==> src/rtl/sipo_deserializer_if.sv <==
// ---------------------------------------------------------------------------
// sipo_deserializer_if
// Word-side valid/ready handshake of the serial-in, parallel-out receiver.
//   word_valid : producer -> consumer, word_data holds an undelivered word
//   word_ready : consumer -> producer, word_data is taken this cycle
//   word_data  : producer -> consumer, assembled WIDTH-bit word
// The producer (the deserializer) uses the master modport and the consumer
// uses the slave modport.
// ---------------------------------------------------------------------------
interface sipo_deserializer_if #(
    parameter int WIDTH = 4
);
    logic             word_valid;
    logic             word_ready;
    logic [WIDTH-1:0] word_data;

    modport master (
        output word_valid,
        output word_data,
        input  word_ready
    );

    modport slave (
        input  word_valid,
        input  word_data,
        output word_ready
    );
endinterface

==> src/rtl/sipo_deserializer.sv <==
// ---------------------------------------------------------------------------
// sipo_deserializer
// Serial-in, parallel-out receiver. Collects one bit per clock with
// bit_valid=1 into a WIDTH-bit word and hands each finished word to a
// one-word holding buffer exposed through a valid/ready port. The serial
// side cannot be stalled, so a word that completes while the buffer is
// still occupied (and not being drained) is dropped and overrun is set.
//
// Ports
//   clk        : clock, rising edge
//   reset      : asynchronous, active-high reset
//   clear      : synchronous abort of the partial word, also clears overrun
//   bit_valid  : bit_in is sampled on this edge
//   bit_in     : serial data bit
//   word_bus   : master side of the word handshake (valid/ready/data)
//   bit_count  : number of bits held in the partial word, 0..WIDTH-1
//   overrun    : sticky, a completed word was dropped
//
// Parameters
//   WIDTH      : word width, 2..32
//   LSB_FIRST  : 1 = first received bit lands in bit 0,
//                0 = first received bit lands in bit WIDTH-1
// ---------------------------------------------------------------------------
module sipo_deserializer #(
    parameter int WIDTH     = 4,
    parameter bit LSB_FIRST = 1'b1
) (
    input  logic                       clk,
    input  logic                       reset,
    input  logic                       clear,
    input  logic                       bit_valid,
    input  logic                       bit_in,
    sipo_deserializer_if.master        word_bus,
    output logic [$clog2(WIDTH+1)-1:0] bit_count,
    output logic                       overrun
);

    localparam int             CW       = $clog2(WIDTH + 1);
    localparam logic [CW-1:0]  LAST_CNT = CW'(WIDTH - 1);

    typedef enum logic [0:0] {
        EMPTY = 1'b0,
        FULL  = 1'b1
    } buf_state_t;

    buf_state_t       state_r;
    buf_state_t       state_nxt_s;
    logic [WIDTH-1:0] sr_r;
    logic [WIDTH-1:0] sr_nxt_s;
    logic [WIDTH-1:0] sr_shift_s;
    logic [CW-1:0]    cnt_r;
    logic [CW-1:0]    cnt_nxt_s;
    logic [WIDTH-1:0] data_r;
    logic [WIDTH-1:0] data_nxt_s;
    logic             ovr_r;
    logic             ovr_nxt_s;
    logic             complete_s;

    // Shift register value after taking in bit_in, in the configured bit order.
    always_comb begin
        sr_shift_s = sr_r;
        if (LSB_FIRST) begin
            sr_shift_s = {bit_in, sr_r[WIDTH-1:1]};
        end else begin
            sr_shift_s = {sr_r[WIDTH-2:0], bit_in};
        end
    end

    // Next-state logic: bit assembly, buffer FSM and sticky overrun.
    always_comb begin
        state_nxt_s = state_r;
        sr_nxt_s    = sr_r;
        cnt_nxt_s   = cnt_r;
        data_nxt_s  = data_r;
        ovr_nxt_s   = ovr_r;
        complete_s  = 1'b0;

        // clear wins over an incoming bit, so a completion cannot coincide with it.
        if (clear) begin
            sr_nxt_s  = {WIDTH{1'b0}};
            cnt_nxt_s = {CW{1'b0}};
            ovr_nxt_s = 1'b0;
        end else if (bit_valid) begin
            sr_nxt_s = sr_shift_s;
            if (cnt_r == LAST_CNT) begin
                cnt_nxt_s  = {CW{1'b0}};
                complete_s = 1'b1;
            end else begin
                cnt_nxt_s = cnt_r + {{(CW-1){1'b0}}, 1'b1};
            end
        end else begin
            sr_nxt_s = sr_r;
        end

        case (state_r)
            EMPTY: begin
                // word_ready is meaningless while nothing is held.
                if (complete_s) begin
                    state_nxt_s = FULL;
                    data_nxt_s  = sr_shift_s;
                end else begin
                    state_nxt_s = EMPTY;
                end
            end
            FULL: begin
                if (complete_s) begin
                    // Old word leaves as the new one arrives, or the new one is lost.
                    if (word_bus.word_ready) begin
                        data_nxt_s = sr_shift_s;
                    end else begin
                        ovr_nxt_s = 1'b1;
                    end
                end else if (word_bus.word_ready) begin
                    state_nxt_s = EMPTY;
                end else begin
                    state_nxt_s = FULL;
                end
            end
            default: begin
                state_nxt_s = EMPTY;
            end
        endcase
    end

    // State and datapath registers with asynchronous reset.
    always_ff @(posedge clk or posedge reset) begin
        if (reset) begin
            state_r <= EMPTY;
            sr_r    <= {WIDTH{1'b0}};
            cnt_r   <= {CW{1'b0}};
            data_r  <= {WIDTH{1'b0}};
            ovr_r   <= 1'b0;
        end else begin
            state_r <= state_nxt_s;
            sr_r    <= sr_nxt_s;
            cnt_r   <= cnt_nxt_s;
            data_r  <= data_nxt_s;
            ovr_r   <= ovr_nxt_s;
        end
    end

    assign word_bus.word_valid = (state_r == FULL);
    assign word_bus.word_data  = data_r;
    assign bit_count           = cnt_r;
    assign overrun             = ovr_r;

endmodule

==> src/flat_wrapper.sv <==
// flat-port wrapper written by rule: the top's interface ports become plain ports
module sipo_deserializer_flat 
#(
    parameter int WIDTH     = 4,
    parameter bit LSB_FIRST = 1'b1
)
  (clk, reset, clear, bit_valid, bit_in, bit_count, overrun, word_bus_word_valid, word_bus_word_data, word_bus_word_ready);
  sipo_deserializer_if #(.WIDTH(WIDTH)) word_bus_i ();
  input  logic clk;
  input  logic reset;
  input  logic clear;
  input  logic bit_valid;
  input  logic bit_in;
  output logic [$clog2(WIDTH+1)-1:0] bit_count;
  output logic overrun;
  output wire logic [$bits(word_bus_i.word_valid)-1:0] word_bus_word_valid;
  output wire logic [$bits(word_bus_i.word_data)-1:0] word_bus_word_data;
  input wire logic [$bits(word_bus_i.word_ready)-1:0] word_bus_word_ready;
  assign word_bus_word_valid = word_bus_i.word_valid;
  assign word_bus_word_data = word_bus_i.word_data;
  assign word_bus_i.word_ready = word_bus_word_ready;
  sipo_deserializer #(.WIDTH(WIDTH), .LSB_FIRST(LSB_FIRST)) u_core (.clk(clk), .reset(reset), .clear(clear), .bit_valid(bit_valid), .bit_in(bit_in), .word_bus(word_bus_i), .bit_count(bit_count), .overrun(overrun));
endmodule
==> config.mk <==
export PLATFORM = asap7
export DESIGN_NAME = sipo_deserializer_flat
export DESIGN_NICKNAME = d
export VERILOG_FILES = /design/src/rtl/sipo_deserializer_if.sv /design/src/rtl/sipo_deserializer.sv /design/src/flat_wrapper.sv
export SDC_FILE = /design/constraint.sdc
export NUM_CORES = 1
export LEC_CHECK = 0
export BUFFER_PORTS_ARGS = -buffer_cell BUFx3_ASAP7_75t_R
export CAP_MARGIN = 20
export CORE_MARGIN = 1
export CORE_UTILIZATION = 40
export CORNER = TC
export DETAILED_ROUTE_END_ITERATION = 7
export MAX_ROUTING_LAYER = M5
export PLACE_DENSITY_LB_ADDON = 0.15
export SETUP_SLACK_MARGIN = 5.0
export SLEW_MARGIN = 20
export SYNTH_ARGS = -nofsm -noshare
export SYNTH_HDL_FRONTEND = slang
export SYNTH_SLANG_ARGS = --single-unit
==> constraint.sdc <==
# times in ps, capacitances in fF
create_clock -name clk -period 190 [get_ports clk]
set_input_delay 9.5 -clock clk [delete_from_list [all_inputs] [get_ports clk]]
set_output_delay 9.5 -clock clk [all_outputs]
set_load 2 [all_outputs]
==> results.txt, run 1 <==
CP max stage cell: OR5x2
largest family of logic cells by synthesized area: simple AND/OR/NAND/NOR gates
area fraction of the dominant cell type after synthesis: 0.5581
P per Cell Area: 15290 nW/um2
sw frac: 0.2941
DR iter-0 viols: 6
Leakage: 9.431 nW
All-Layer GR Usage: 0.06140
max layer used: M5
I/O pin count: 15
Fmax: 4834 MHz
Worst Setup End Kind: flop
TNS Setup: -72.43 ps
antenna violation net count after detailed routing: 0
type of origin of the critical path: flop
adder-cell share of the synthesized area: 0
Setup Skew: 2.357 ps
RSZ-0062 raised after global routing: true
CP Class: flop to flop
outcome: complete, but fails checks
cells taking the most area after synthesis: DFFASRHQNx1 (56%), INVx1 (7.0%), OA21x2 (6.3%), NAND2x1 (4.3%), OA211x2 (4.3%)
Remaining DRCs: 0
post-synthesis register bit count: 12
Critical Path AT: 230 ps
M3 WL: 69 um
Post-DP HPWL: 108.8 um
crit path buf inv count: 1
final setup fails: 6
# H-tree levels: 1
Reg power frac: 0.392
xor/xnor share of the synthesized area: 0.01968
TritonCTS clock tree: built
Mapped Cells: 54
critical path's top delay family: simple AND/OR/NAND/NOR gates
TritonCTS Sinks: 12
Ys Warns: 1
complex-gate fraction of the synthesized area: 0.1521
Site Rows: 16
slowest stage delay, CP: 68 ps
Fin. Hold Viols: 0
worst-path fanout max: 6
Gate power share: 0.291
Max-cap violations: 0
M2 Wirelength: 53 um
top_reg_cell synth: DFFASRHQNx1
fraction of layout cells with a size suffix above 1: 0.4787
nets@finish: 101
post-layout minimum cycle time: 206.9 ps
cell count after placement: 116
total power: 0.1859 mW
clk slew on worst S/H paths: 23 ps
sequential-to-total area share from yosys stat: 0.5581
DR WL M4: 8 um
Reg-to-Reg Start: u_core.bit_count[2]
global route total overflow: 0
slew margin rel.: 0.6905
vias post-DR: 570
Worst-Skew Late Latency: 41 ps
Slew Viols, Final: 0
placeable core area: 19.36 um2
simple-gate share of the synthesized area: 0.1592
Post-Syn Area per Cell: 0.1509 um2
clk buf depth: 2
Required @ worst endpoint: 214 ps
P_sw: 0.05467 mW
vias in the first global route: 591
internal power: 0.1312 mW
Worst Tran Pin Value: 99.05 ps
iteration count of the initial detailed-routing pass: 2
ys async rst share: 1.000
final setup margin: -16.87 ps
power share of the clock group: 0.316
Initial Utilization: 0.4209
number of I/O port buffers: 14
critical path, cell by cell: INVx2 > OR5x2 > OA21x2 > AOI21x1
Yosys top cell by area: DFFASRHQNx1
Total Die Area: 42.42 um2
post-synth cell types: 19
first-pass GRT wire length: 241 um
Final Non-Filler Cells: 126
Area growth, synth to finish: 49.20%
final wirelength: 139 um
failing checks: negative setup slack
worst vdd ir: 4.199 mV
Tcrit/Tclk final: 1.089
Horiz. Die Dim: 6.513 um
drt wl/cell: 1.103 um
RePlAce Congestion: 0.5313
mapped cell area: 8.150 um2
Die H: 6.513 um
root buffer cell: BUFx2
Via density: 4.524
critical path launch point: u_core.bit_count[2]
Diodes inserted: 0
largest net degree at the start of global routing: 13
number of CTS-inserted buffers: 3
Hold Crit Class: input pin to asynchronous set/reset pin
## cell type report
class / instances / area (um2)
tie cells: 12 / 0.5249
clock buffers: 4 / 0.3937
flip-flops and latches: 12 / 4.549
multi-input cells: 25 / 2.770
inverters: 15 / 0.7144
well taps: 32 / 0.9331
repair buffers: 26 / 2.274
fillers: 108 / 7.203
## what timing repair did
| item | 4_1_cts | 5_1_grt |
|---|---|---|
| hold buffers | 4 | 0 |
| hold endpoints to repair | 16 | 0 |
| setup buffers | 1 | 1 |
| gates resized for setup | 2 | 0 |
| endpoints found under the setup margin | 6 | 6 |
## cell usage in the layout (no fill, tap or decap), drive strengths merged, types with 2 or more instances in the layout
| master | instances |
|---|---|
| TIEHI | 12 |
| NOR2 | 2 |
| BUF | 30 |
| OR3 | 3 |
| NAND2 | 4 |
| DFFASRHQN | 12 |
| INV | 15 |
| OA21 | 5 |
| OA211 | 3 |
| AOI21 | 2 |
## Yosys cell counts, drive strengths merged, types with 2 or more instances
library cell	n
AOI21	2
DFFASRHQN	12
INV	15
NAND2	4
NOR2	2
OA21	5
OA211	3
OR3	3
## registers in the layout, indices dropped and copies added, names as in the netlist
name,flops
u_core.word_bus.word_data,4
u_core.bit_count,3
u_core.sr_r,3
u_core.overrun,1
u_core.word_bus.word_valid,1
## stage by stage
stage | hold WS (ps) | utilization | cell area [um2] | setup WS, ps
6_report | 2.088 | 0.6280 | 12.16 | -16.87
5_1_grt | 2.995 | 0.6280 | 12.16 | -22.08
4_1_cts | 3.195 | 0.6235 | 12.07 | -17.79
3_5_place_dp | 25.92 | 0.5798 | 11.23 | -22.91
3_3_place_gp | 25.59 | 0.5798 | 11.23 | -19.68
2_1_floorplan | 4.226 | - | 8.631 | -14.35
## metal layers
layer,GRT usage,vias up
M1,-,235
M2,0.09458,299
M3,0.09498,27
M4,0.01300,9
M5,0.02869,0
M6,-,0
M7,-,-
## power by group through the flow
stage          clock network [mW]  logic (mW)  registers, mW
6_report                   0.0588      0.0541         0.0729
4_1_cts                    0.0594      0.0547         0.0731
3_5_place_dp                    0      0.0530         0.0748
3_3_place_gp                    0      0.0525         0.0746
2_1_floorplan                   0      0.0316         0.0742
5_1_grt                    0.0628      0.0573         0.0736
## cell families (layout without fill, tap and decap cells)
kind of cell / Yosys count / count (layout)
buffers and inverters: 16 / 45
AND/OR/NAND/NOR: 13 / 13
flip-flops: 12 / 12
AO/OA/AOI/OAI: 11 / 11
other: 1 / 12
XOR/XNOR: 1 / 1
## worst min-delay path: stages
cell and delay [ps]:
BUFx2 15, BUFx3 16, INVx1 40
## path summary, 6_finish.rpt
| check | to | slack, ps | cells after the start |
|---|---|---|---|
| worst max-delay path | u_core.word_bus.word_data[0] | -17 | 4 |
| worst min-delay path | u_core.word_bus.word_valid | 2 | 3 |
| worst max register to register | u_core.word_bus.word_data[0] | -17 | 4 |
| worst min register to register | u_core.overrun | 56 | 1 |
| max in group asynchronous | u_core.bit_count[0] | 165 | 3 |
| min in group clk | u_core.bit_count[2] | 5 | 4 |
Note: power is estimated with default switching activity, not from simulation.
==> inputs of run 2 (changes only) <==
clock period = 220 ps   (was 190 ps; I/O delays follow)
==> run 2 against run 1 <==
The flow now finishes without violations. First-iteration DRC count increased by 50%. Utilization decreased by 4.3 points. Worst hold slack improved by 3.0 ps. Via count decreased by 2.8%. Sequential power decreased by 13%. Sequential share of layout area increased by 2.7 points. Critical path depth unchanged. Largest power group unchanged.
==> results.txt, run 2 (synthesis results as in run 1) <==
most common cell after layout, fill and taps aside: BUFx3
M3 WL: 61 um
Fin. Hold Viols: 0
iteration count of the initial detailed-routing pass: 2
CP Class: flop to flop
Fmax: 4732 MHz
Critical Path AT: 233 ps
Worst Setup End Kind: flop
max reg flops: 4
vias in the first global route: 563
cell count after placement: 112
P per Cell Area: 12510 nW/um2
first-pass GRT wire length: 233 um
Site Rows: 16
Via density: 4.655
All-Layer GR Usage: 0.06025
TritonCTS clock tree: built
power share of the clock group: 0.235
worst r2r path cells: 4
number of I/O port buffers: 14
Hold Crit Class: input pin to asynchronous set/reset pin
Horiz. Die Dim: 6.513 um
Required @ worst endpoint: 242 ps
Worst Tran Pin Value: 96.92 ps
internal power: 0.09737 mW
I/O pin count: 15
Gate power share: 0.320
critical path's top delay family: simple AND/OR/NAND/NOR gates
Post-DP HPWL: 104.4 um
# H-tree levels: 1
Total Die Area: 42.42 um2
DR WL M4: 9 um
largest net degree at the start of global routing: 13
nets@finish: 95
Final Non-Filler Cells: 119
DR iter-0 viols: 9
placeable core area: 19.36 um2
CP max stage cell: OR5x1
root buffer cell: BUFx2
Worst-Skew Late Latency: 40 ps
outcome: finished, final reports clean
cell area after layout: 11.33 um2
critical path, cell by cell: INVx2 > OR5x1 > OA21x2 > AOI21x1
Post-CTS Setup Inserts: 0
clk slew on worst S/H paths: 21 ps
fraction of layout cells with a size suffix above 1: 0.4138
vias post-DR: 554
sw frac: 0.3128
TritonCTS Sinks: 12
max layer used: M5
most frequent cells in the layout: BUFx3 (16), INVx1 (13), DFFASRHQNx1 (12), TIEHIx1 (12), BUFx2 (7)
Initial Utilization: 0.4209
Reg power frac: 0.445
TNS Setup: 0 ps
clk buf depth: 2
Slew Viols, Final: 0
reg2reg end: u_core.word_bus.word_data[0]
Diodes inserted: 0
Tcrit/Tclk final: 0.9606
cts hold-fix bufs: 4
crit path buf inv count: 1
slew margin rel.: 0.6971
Remaining DRCs: 0
RSZ-0062 raised after global routing: false
P_sw: 0.04433 mW
M2 Wirelength: 53 um
Area growth, synth to finish: 39.00%
post-layout minimum cycle time: 211.3 ps
post_cts resized: 0
Leakage: 7.762 nW
number of CTS-inserted buffers: 3
Max-cap violations: 0
worst-path fanout max: 6
type of origin of the critical path: flop
worst vdd ir: 3.770 mV
final wirelength: 133 um
antenna violation net count after detailed routing: 0
flop2flop setup slack: 9 ps
Reg-to-Reg Start: u_core.bit_count[2]
Post-DP Area: 10.82 um2
final setup fails: 0
Die H: 6.513 um
Setup Skew: 2.498 ps
RePlAce Congestion: 0.5271
global route total overflow: 0
slowest stage delay, CP: 67 ps
drt wl/cell: 1.118 um
-- run 2: changes by cell type in the layout (fill, tap and decap cells not counted), sizes merged --
cell / change
BUF: -7
-- run 2: cell type report --
class | count | area, um2
tap | 32 | 0.9331
multi-input combinational | 25 | 2.697
sequential | 12 | 4.549
tie | 12 | 0.5249
inverter | 15 | 0.7144
clock buffer | 3 | 0.2187
fill | 119 | 8.034
timing repair buffer | 20 | 1.691
-- run 2: worst max path at each step --
stage	from	endpoint	slack [ps]	cells after the start
after floorplan	u_core.bit_count[2]	u_core.word_bus.word_data[2]	16	5
after global placement	u_core.bit_count[2]	u_core.overrun	13	4
after detailed placement	u_core.bit_count[2]	u_core.word_bus.word_data[2]	9	4
after CTS	u_core.bit_count[2]	u_core.word_bus.word_data[0]	10	4
after global routing	u_core.bit_count[2]	u_core.word_bus.word_data[0]	5	4
final	u_core.bit_count[2]	u_core.word_bus.word_data[0]	9	4
-- run 2: power by group through the flow --
stage / sequential [mW] / clock, mW / combinational, mW
floorplan: 0.0641 / 0 / 0.0273
global placement: 0.0644 / 0 / 0.0443
detailed placement: 0.0645 / 0 / 0.0445
CTS: 0.0632 / 0.0339 / 0.0459
global route: 0.0637 / 0.0365 / 0.0482
finish: 0.0631 / 0.0333 / 0.0453
-- run 2: routing by layer --
| metal | GRT usage | vias up |
|---|---|---|
| M7 | - | - |
| M6 | - | 0 |
| M5 | 0.03586 | 0 |
| M4 | 0.01100 | 9 |
| M3 | 0.08587 | 31 |
| M2 | 0.09633 | 292 |
| M1 | - | 222 |
-- run 2: worst register-to-register path: stages, from the launching register on --
cell         delay [ps]
DFFASRHQNx1          66
INVx2                11
OR5x1                67
OA21x2               37
AOI21x1              12
-- run 2: stage by stage --
step / hold WS (ps) / setup WS (ps) / total power, mW / utilization
2_1_floorplan: 5.726 / 15.65 / 0.09135 / -
3_3_place_gp: 27.00 / 13.09 / 0.1087 / 0.5587
3_5_place_dp: 27.45 / 9.480 / 0.1091 / 0.5587
4_1_cts: 5.878 / 9.940 / 0.1429 / 0.5851
5_1_grt: 4.383 / 5.226 / 0.1484 / 0.5851
6_report: 5.057 / 8.675 / 0.1417 / 0.5851
==> inputs of run 3 (changes only) <==
PLACE_DENSITY = 0.72   (was unset)
PLACE_DENSITY_LB_ADDON = unset   (was 0.15)
==> run 3 against run 2 <==
Clock-buffer cell count is 1 higher. Via count rose by 3.4%. Register-to-register slack gained 6 ps. Routed wire length rose by 4.5%. Highest routed layer unchanged.
==> results.txt, run 3 (synthesis results as in run 1) <==
drt wl/cell: 1.158 um
worst vdd ir: 3.801 mV
Fmax: 4877 MHz
TNS Setup: 0 ps
Critical Path AT: 230 ps
Setup Skew: 2.991 ps
clk slew on worst S/H paths: 23 ps
Fin. Hold Viols: 0
Remaining DRCs: 0
worst-path fanout max: 6
cell area after layout: 11.52 um2
Worst Setup End Kind: flop
vias in the first global route: 581
Tcrit/Tclk final: 0.9321
post-layout minimum cycle time: 205.1 ps
final setup fails: 0
Final Non-Filler Cells: 120
critical path, cell by cell: INVx2 > OR5x2 > NOR2x2 > OA21x2
number of CTS-inserted buffers: 3
cell count after placement: 112
final wirelength: 139 um
Site Rows: 16
Total Die Area: 42.42 um2
I/O pin count: 15
slowest stage delay, CP: 67 ps
TritonCTS Sinks: 12
Leakage: 8.053 nW
most common cell after layout, fill and taps aside: BUFx3
Area growth, synth to finish: 41.33%
CP max stage cell: OR5x2
worst r2r path cells: 4
critical path's top delay family: simple AND/OR/NAND/NOR gates
nets@finish: 95
fraction of layout cells with a size suffix above 1: 0.4318
type of origin of the critical path: flop
DR iter-0 viols: 8
P per Cell Area: 13800 nW/um2
clk buf depth: 2
CP Class: flop to flop
Diodes inserted: 0
Initial Utilization: 0.4209
number of I/O port buffers: 14
root buffer cell: BUFx2
reg2reg end: u_core.word_bus.word_data[1]
Post-CTS Setup Inserts: 0
most frequent cells in the layout: BUFx3 (16), INVx1 (13), DFFASRHQNx1 (12), TIEHIx1 (12), BUFx2 (7)
TritonCTS clock tree: built
RSZ-0062 raised after global routing: false
outcome: finished, final reports clean
Post-DP Area: 10.82 um2
global route total overflow: 0
Worst-Skew Late Latency: 41 ps
crit path buf inv count: 1
Horiz. Die Dim: 6.513 um
Post-DP HPWL: 107 um
largest net degree at the start of global routing: 13
max reg flops: 4
antenna violation net count after detailed routing: 0
iteration count of the initial detailed-routing pass: 2
Reg-to-Reg Start: u_core.bit_count[2]
Hold Crit Class: input pin to asynchronous set/reset pin
Fill cells: 119
Die H: 6.513 um
RePlAce Congestion: 0.5401
slew margin rel.: 0.6920
Max-cap violations: 0
Via density: 4.775
All-Layer GR Usage: 0.06281
placeable core area: 19.36 um2
vias post-DR: 573
Required @ worst endpoint: 245 ps
first-pass GRT wire length: 243 um
# H-tree levels: 1
Slew Viols, Final: 0
flop2flop setup slack: 15 ps
Worst Tran Pin Value: 98.57 ps
run 3: cell count changes in the layout (fill, tap and decap cells not counted), sizes merged:
cell,change
BUF,+1
run 3: power breakdown:
group | total (mW) | switching [mW] | internal [mW]
registers | 0.0630 | 0.00442 | 0.0586
logic | 0.0457 | 0.0210 | 0.0246
clock network | 0.0502 | 0.0212 | 0.0291
run 3: cell type report:
cell class	count	area, um2	area share
clock buffers	4	0.3937	0.03418
inverters	15	0.7144	0.06203
multi-input cells	25	2.712	0.2354
flip-flops and latches	12	4.549	0.3949
well taps	32	0.9331	0.08101
tie cells	12	0.5249	0.04557
repair buffers	20	1.691	0.1468
run 3: worst max path at each step:
stage | end | slack (ps) | cells past startpoint | startpoint
after floorplan | u_core.word_bus.word_data[2] | 16 | 5 | u_core.bit_count[2]
after global placement | u_core.overrun | 13 | 4 | u_core.bit_count[2]
after detailed placement | u_core.word_bus.word_data[2] | 9 | 4 | u_core.bit_count[2]
after CTS | u_core.word_bus.word_data[1] | 11 | 4 | u_core.bit_count[2]
after global routing | u_core.word_bus.word_data[1] | 9 | 4 | u_core.bit_count[2]
final | u_core.word_bus.word_data[1] | 15 | 4 | u_core.bit_count[2]
run 3: per-stage QoR:
stage / power [mW] / hold slack [ps] / util / setup slack [ps]
6_report: 0.1589 / 3.972 / 0.5949 / 14.94
5_1_grt: 0.1667 / 1.008 / 0.5949 / 8.720
4_1_cts: 0.1605 / 4.068 / 0.5941 / 10.51
3_5_place_dp: 0.1092 / 27.19 / 0.5587 / 8.949
3_3_place_gp: 0.1085 / 26.97 / 0.5587 / 13.08
2_1_floorplan: 0.09135 / 5.726 / - / 15.65
run 3: worst min-delay path: cells and delay by family:
kind	cells	cell delay, ps
buffers and inverters	3	71
run 3: what timing repair did:
| action | 4_1_cts | 5_1_grt |
|---|---|---|
| endpoints found under the hold margin | 16 | 0 |
| gates resized for setup | 0 | 1 |
| endpoints found under the setup margin | 0 | 3 |
| hold buffers | 4 | 0 |
run 3: per-layer routing:
| layer | track usage | routed length, um | vias to the layer above |
|---|---|---|---|
| M1 | - | - | 223 |
| M2 | 0.1013 | 56 | 319 |
| M3 | 0.08739 | 66 | 22 |
| M4 | 0.02100 | 9 | 9 |
| M5 | 0.02971 | 7 | 0 |
| M6 | - | 0 | 0 |
| M7 | - | 0 | - |
